`src/rtl/driver_sequencer.sv`:
```
// Bit-plane stream to LED-driver serial sequencer: SIN/SCLK-enable/LAT generation with sync tracking.
// Optional misaligned-sync counter is built when DRIVER_SEQ_STATS_EN is defined.
module driver_sequencer #(
    parameter int POKER_MODE      = 9,
    parameter int BLANKING_CYCLES = 72,
    parameter int GROUP_BITS      = 48,
    parameter int WRTGS_LEN       = 1,
    parameter int LATGS_LEN       = 3
) (
    input  logic        clk_33,
    input  logic        nrst,
    input  logic [29:0] data_in,
    input  logic        sync_in,
    output logic [29:0] sout,
    output logic        sclk_en,
    output logic        lat,
    output logic        seg_start,
    output logic        sync_err,
    output logic [7:0]  sync_err_cnt
);

    localparam int SEGMENT_CYCLES = BLANKING_CYCLES + POKER_MODE * (GROUP_BITS + 1);
    localparam int CYC_W          = $clog2(SEGMENT_CYCLES + 1);
    localparam int BIT_W          = $clog2(GROUP_BITS + 1);
    localparam int GRP_W          = $clog2(POKER_MODE + 1);

    typedef enum logic [1:0] {
        WAIT_SYNC = 2'd0,
        BLANK     = 2'd1,
        SHIFT     = 2'd2,
        GAP       = 2'd3
    } state_t;

    state_t             r_state;
    logic [CYC_W-1:0]   r_cyc_cnt;
    logic [BIT_W-1:0]   r_bit_cnt;
    logic [GRP_W-1:0]   r_grp_cnt;

    logic               w_last_grp;
    logic               w_lat;
    logic               w_seg_end;
    logic               w_sync_err;

    assign w_last_grp = (r_grp_cnt == GRP_W'(POKER_MODE - 1));
    // Final group holds LAT longer (LATGS) than the intermediate groups (WRTGS).
    assign w_lat      = w_last_grp ? (r_bit_cnt >= BIT_W'(GROUP_BITS - LATGS_LEN))
                                   : (r_bit_cnt >= BIT_W'(GROUP_BITS - WRTGS_LEN));
    assign w_seg_end  = (r_cyc_cnt == CYC_W'(SEGMENT_CYCLES - 1));
    assign w_sync_err = sync_in && (r_state != WAIT_SYNC) && !w_seg_end;

    always_ff @(posedge clk_33 or negedge nrst) begin
        if (!nrst) begin
            r_state   <= WAIT_SYNC;
            r_cyc_cnt <= '0;
            r_bit_cnt <= '0;
            r_grp_cnt <= '0;
            sout      <= '0;
            sclk_en   <= 1'b0;
            lat       <= 1'b0;
            seg_start <= 1'b0;
            sync_err  <= 1'b0;
        end else begin
            sout      <= '0;
            sclk_en   <= 1'b0;
            lat       <= 1'b0;
            seg_start <= (r_state == BLANK) && (r_cyc_cnt == '0);

            if (r_state == WAIT_SYNC) begin
                if (sync_in) begin
                    r_state   <= BLANK;
                    r_cyc_cnt <= '0;
                end
            end else if (w_sync_err) begin
                // Abort whatever was in flight; this cycle produces no output bit or LAT.
                sync_err  <= 1'b1;
                r_state   <= BLANK;
                r_cyc_cnt <= '0;
            end else begin
                r_cyc_cnt <= w_seg_end ? '0 : r_cyc_cnt + CYC_W'(1);
                case (r_state)
                    BLANK: begin
                        if (r_cyc_cnt == CYC_W'(BLANKING_CYCLES - 1)) begin
                            r_state   <= SHIFT;
                            r_bit_cnt <= '0;
                            r_grp_cnt <= '0;
                        end
                    end
                    SHIFT: begin
                        sout    <= data_in;
                        sclk_en <= 1'b1;
                        lat     <= w_lat;
                        if (r_bit_cnt == BIT_W'(GROUP_BITS - 1)) begin
                            r_state <= GAP;
                        end else begin
                            r_bit_cnt <= r_bit_cnt + BIT_W'(1);
                        end
                    end
                    GAP: begin
                        r_bit_cnt <= '0;
                        if (!w_last_grp) begin
                            r_grp_cnt <= r_grp_cnt + GRP_W'(1);
                            r_state   <= SHIFT;
                        end else begin
                            r_state <= BLANK;
                        end
                    end
                    default: r_state <= WAIT_SYNC;
                endcase
            end
        end
    end

`ifdef DRIVER_SEQ_STATS_EN
    logic [7:0] r_err_cnt;

    always_ff @(posedge clk_33 or negedge nrst) begin
        if (!nrst) begin
            r_err_cnt <= '0;
        end else if (w_sync_err && (r_err_cnt != 8'hFF)) begin
            r_err_cnt <= r_err_cnt + 8'd1;
        end
    end

    assign sync_err_cnt = r_err_cnt;
`else
    assign sync_err_cnt = '0;
`endif

endmodule

```
`config.mk`:
```
export PLATFORM = ihp-sg13g2
export DESIGN_NAME = driver_sequencer
export DESIGN_NICKNAME = d
export VERILOG_FILES = /design/src/rtl/driver_sequencer.sv
export SDC_FILE = /design/constraint.sdc
export NUM_CORES = 1
export LEC_CHECK = 0
export ABC_AREA = 1
export BUFFER_PORTS_ARGS = -buffer_cell sg13g2_buf_2
export CAP_MARGIN = 0
export CELL_PAD_IN_SITES_DETAIL_PLACEMENT = 1
export CELL_PAD_IN_SITES_GLOBAL_PLACEMENT = 2
export CORE_MARGIN = 20
export CORE_UTILIZATION = 35
export CTS_CLUSTER_DIAMETER = 30
export CTS_CLUSTER_SIZE = 8
export DETAILED_ROUTE_END_ITERATION = 10
export GPL_TIMING_DRIVEN = 0
export PLACE_DENSITY = 0.86
export REMOVE_ABC_BUFFERS = 1
export SETUP_SLACK_MARGIN = 0.05
export SKIP_CTS_REPAIR_TIMING = 1
export SYNTH_ARGS = -nofsm -noshare
export SYNTH_HDL_FRONTEND = slang
export SYNTH_SLANG_ARGS = --single-unit
export TNS_END_PERCENT = 30
```
`constraint.sdc`:
```
create_clock -name clk_33 -period 1.4 [get_ports clk_33]
set_input_delay 0 -clock clk_33 [delete_from_list [all_inputs] [get_ports clk_33]]
set_output_delay 0 -clock clk_33 [all_outputs]
set_load 0.005 [all_outputs]
```
# Word-level counts from Yosys, hierarchy flattened
# Index checks and enable logic that the tools add are counted.
[totals]
register_bits = 56
output_inout_bits = 42
wordCells = 69
[op_classes]
add_sub_neg = 3
order_cmp = 2
eq_ne = 13
n_mux = 27
bitwise_logic = 2
reduce_logical = 13
[ops]
columns = ["cell", "n"]
rows = [
  ["2-to-1 mux 30 bit", 3],
  ["2-to-1 mux 10 bit", 4],
  ["one-hot mux 6 bit (3 select lines)", 1],
  [">= comparator 6 bit (second input constant)", 2],
  ["2-to-1 mux 2 bit", 6],
  ["2-to-1 mux 6 bit", 2],
  ["adder 10 x 1 -> 10 bit (second input constant)", 1],
  ["== test 10 bit (second input constant)", 1],
  ["== test 10 x 7 -> 1 bit (second input constant)", 1],
  ["logical NOT 10 bit", 1],
  ["AND reduction 5 bit", 2],
  ["2-to-1 mux 4 bit", 2],
  ["one-hot mux 4 bit (2 select lines)", 1],
  ["2-to-1 mux 1 bit", 7],
  ["adder 6 x 1 -> 6 bit (second input constant)", 1],
  ["== test 6 bit (second input constant)", 1],
  ["!= test 2 bit (second input constant)", 3],
  ["one-hot mux 2 bit (3 select lines)", 1],
  ["adder 4 x 1 -> 4 bit (second input constant)", 1],
  ["== test 2 bit (second input constant)", 2],
  ["== test 4 bit (second input constant)", 1],
  ["!= test 4 x 2 -> 1 bit (second input constant)", 1],
  ["!= test 4 bit (second input constant)", 1],
  ["nonzero test 2 bit", 2],
  ["9 further kinds", 12],
]

# Logic depth before layout (Yosys ltp)
[logic_depth]
word_depth = 5
depth_mapped = 10

# Worst setup path after synthesis
# No wires, ideal clock.
[synth_timing]
kind = "flip-flop to flip-flop"
from = "reg r_cyc_cnt[2]"
to = "reg r_bit_cnt[1]"
setup_ps = 128
arrival_ps = 871
t_required_ps = 1272
slack_ps = 400
stages_incl_launch_ff = 9
n_path_buf = 1
period_less_slack_ps = 1000
path_cell_list = "dfrbpq_1 > inv_8 > nand4_1 > nor2_2 > nand2_2 > a21oi_2 > nand2_2 > buf_4 > o21ai_1"
[synth_between]
elab_chain_cells = 5
word_cells_on_any_way = 7
[synth_rtl]
columns = ["item", "line", "text"]
rows = [
  ["start, declared", "35", "logic [CYC_W-1:0] r_cyc_cnt;"],
  ["start signal, assigned", "79", "r_cyc_cnt <= w_seg_end ? '0 : r_cyc_cnt + CYC_W'(1);"],
  ["== test 10 bit", "48", "assign w_seg_end = (r_cyc_cnt == CYC_W'(SEGMENT_CYCLES - 1));"],
  ["logical NOT 1 bit", "49", "assign w_sync_err = sync_in && (r_state != WAIT_SYNC) && !w_seg_end;"],
  ["logical AND 1 bit", "49", ""],
  ["NOT 1 bit (no line)", "-", ""],
  ["AND reduction 5 bit (no line) (*)", "-", ""],
  ["end signal, assigned", "95", "r_bit_cnt <= r_bit_cnt + BIT_W'(1);"],
  ["end, declared", "36", "logic [BIT_W-1:0] r_bit_cnt;"],
]
# Mark *: on every way between the ends. The rest lies on a longest branch, timed or not.
# A chain may end at the register's enable or synchronous reset.

# Final worst setup path
[layout_timing]
from = "reg r_cyc_cnt[2]"
to = "reg r_bit_cnt[3]"
# The elaborated chain is that of the path after synthesis.

==> flow_summary_export.csv <==
group,metric,value,unit
run_status,status,"finished, final reports clean",
cts,clock_sinks,56,
pwr,p_leak,417,nW
grt,antenna_found_initial,0,
pwr,p_sw,0.793,mW
route,firstDrtPassIters,4,
floorplanning,num_tap_cells,0,
grt,grt_pass1_wl,13.7,mm
synthesis,seq_area_frac_synth,59.4,%
cts,clock-root-buffer,"buf_4",
floorplanning,die_w,155,um
worst_setup_path,path_class,"flip-flop to flip-flop",
route,drc,0,
cells_and_area,diodes,0,
pwr,p_sw_share,21.2,%
synthesis,syn_area_per_cell,18.3,um^2
route,routed_via_density,5.34,
placement,portBuffers,66,
synthesis,synth_area,0.00462,mm^2
floorplanning,fp-row-count,29,
pwr,pwr-share-comb,18.5,%
synthesis,ys_seq_elements,56,
worst_setup_path,startpoint_type,"flip-flop",
floorplanning,initial_utilization,36.7,%
sta,finClkSkew,8.97,ps
pwr,ir_drop,5220,uV
grt,grt.overflow.total,0,
sta,fin_ws,144,ps
placement,place_congestion,0.506,
pwr,internal_power,2.95,mW
route,dr.first_iter.drc_count,77,
route,ant_nets,0,
synthesis,netlist-cell-type-count,28,
cts,clk-insertion-delay-late,230,ps
worst_setup_path,path_max_fanout,8,
floorplanning,coreArea,0.0126,mm^2
grt,grt_max_degree,9,
synthesis,netlist.area_leader.share,59.4,%
cts,cts-buffers-inserted,9,
worst_setup_path,critPathRequiredTime,1500,ps
placement,hpwl,7.20,mm
worst_setup_path,cpMaxStageDelayCell,"dfrbpq_1",
grt,grtUsageTotal,5.09,%
cts,cts_tree,"built",
min_path,hold_class,"input pin to asynchronous set/reset pin",
floorplanning,die_y,155,um
placement,pre_cts_ws,-106,ps
route,dr_total_vias,2006,
worst_setup_path,timing.critical_path.cells,"inv_8 > nand4_1 > nor2_2 > nand2_2 > a21oi_2 > buf_4 > nand2_2 > buf_4 > o21ai_1",
worst_setup_path,cp_data_arrival_time,1350,ps
cts,cts_max_level,3,
pwr,clockPowerShare,15.2,%
sta,timing.fmax,0.796,GHz
cells_and_area,fin_cells,376,
cells_and_area,nNetsFinal,411,
grt,grt_pass1_vias,1967,
sta,slew_violations,0,
cts,cts_max_path_buffers,2,
sta,rsz0062_at_grt,"no",
sta,max-slew-margin-rel,89.6,%
route,wire_per_inst,26.5,um
sta,drv_fanout,0,
floorplanning,pin_count,75,
pwr,seq_power_share,66.3,%
cells_and_area,drive_gt1_share,35.4,%
synthesis,ys.flop_type,"dfrbpq_1",
synthesis,synth_cells,253,
synthesis,yosys.area.top_type,"dfrbpq_1",
cells_and_area,design_area,0.00593,mm^2
route,totalWireLength,9.98,mm
synthesis,yosys-top-cells-area,"dfrbpq_1 (59%), nor2b_2 (8.0%), nand2_1 (4.6%)",
cts,clk_pin_slew,50,ps
cells_and_area,syn2layout_area_growth,28.4,%
worst_setup_path,end_kind,"flip-flop",
pwr,cellPowerDensity,631,mW/mm^2
sta,setup_violations,0,
worst_setup_path,slowest_delay,220,ps
sta,finalCritPeriodShare,89.7,%
flow_run,maxCapViolCount,0,
sta,worst_pin_slew,261,ps
placement,dp.cells,331,
worst_setup_path,regToRegSetupSlack,140,ps
sta,fin_crit,1260,ps
sta,hold_violations,0,
cells_and_area,fin_util,47.2,%
floorplanning,dieArea,0.0240,mm^2
placement,place_area,0.00523,mm^2
synthesis,yosysWarnings,1,
[logic make-up (layout without fill, tap and decap cells)]
logic type / count (synthesis) / in the layout / share of synthesized area [%]
AND/OR/NAND/NOR: 126 / 126 / 26.6
flip-flops: 56 / 56 / 59.4
buffers and inverters: 38 / 154 / 7.27
AO/OA/AOI/OAI: 31 / 31 / 6.28
other: 1 / 8 / 0.157
XOR/XNOR: 1 / 1 / 0.314
[critical path: cells and delay by family, from the launching register on]
family | cells | cell delay [ps]
AO/OA/AOI/OAI | 2 | 200
buffers and inverters | 3 | 280
flip-flops | 1 | 220
AND/OR/NAND/NOR | 4 | 410
[cell usage in the layout, fill, tap and decap left out]
master,count
buf_1,18
nor2b_1,6
buf_2,69
inv_4,2
o21ai_1,22
nor2_1,17
nor3_2,2
inv_8,1
xnor2_1,1
nand2b_1,4
nand4_1,3
nand2_2,7
nand2_1,29
dlygate4sd3_1,31
nand3_1,12
nor2_2,4
a21oi_1,7
nand3b_1,4
inv_1,17
or3_1,2
nor4_1,1
tielo,8
inv_2,5
buf_4,11
a21oi_2,1
dfrbpq_1,54
a21o_1,1
nor3_1,6
dfrbpq_2,2
nor2b_2,29
[through the flow]
stage          power [mW]  TNS, ps  hold slack [ps]
2_1_floorplan        2.88        0             90.1
4_1_cts              3.68     -625            -83.1
3_5_place_dp         3.12     -439              166
6_report             3.74        0             89.6
3_3_place_gp         3.08    -3490              155
5_1_grt              3.90        0             85.1
[final cells by class]
type	instances	area (um^2)
repair buffers	120	1290
multi-input cells	158	1530
tie cells	8	58.1
fillers	851	6650
flip-flops and latches	56	2750
inverters	25	169
clock buffers	9	131
[cell usage after synthesis (5+ instances only)]
library cell and n:
dfrbpq_1 56, nand2_1 29, nor2b_2 29, o21ai_1 22, inv_1 17, nor2_1 17, nand3_1 12, buf_1 8
a21oi_1 7, nand2_2 7, nor2b_1 6, nor3_1 6, inv_2 5
[final timing paths]
path,end,startpoint,cells after the start
max in group asynchronous,sclk_en$_DFF_PN0_,nrst,4
worst min-delay path,r_state[1]$_DFFE_PN0P_,nrst,2
worst max-delay path,r_bit_cnt[3]$_DFFE_PN0P_,r_cyc_cnt[2]$_DFFE_PN0P_,9
min in group clk_33,sync_err$_DFFE_PN0P_,sync_err$_DFFE_PN0P_,2
worst min register to register,sync_err$_DFFE_PN0P_,sync_err$_DFFE_PN0P_,2
worst max register to register,r_bit_cnt[3]$_DFFE_PN0P_,r_cyc_cnt[2]$_DFFE_PN0P_,9
[state kept, by name (all words and copies together), names as in the netlist, 2 cells and up]
register,count
r_state,2
r_cyc_cnt,10
sout,30
r_grp_cnt,4
r_bit_cnt,6
[power by group through the flow]
stage / Sequential (mW) / Clock (mW) / Combinational, mW
floorplan: 2.50 / 0 / 0.376
global placement: 2.51 / 0 / 0.576
detailed placement: 2.51 / 0 / 0.614
global route: 2.49 / 0.640 / 0.774
CTS: 2.48 / 0.586 / 0.617
finish: 2.48 / 0.570 / 0.692
[per-layer routing]
metal	track usage (%)	vias up	routed length, um
Metal5	0	-	0
Metal4	0	0	90
Metal3	6.75	6	3550
Metal2	14.6	910	6340
Metal1	-	1090	-
Note: power is estimated with default switching activity, not from simulation.
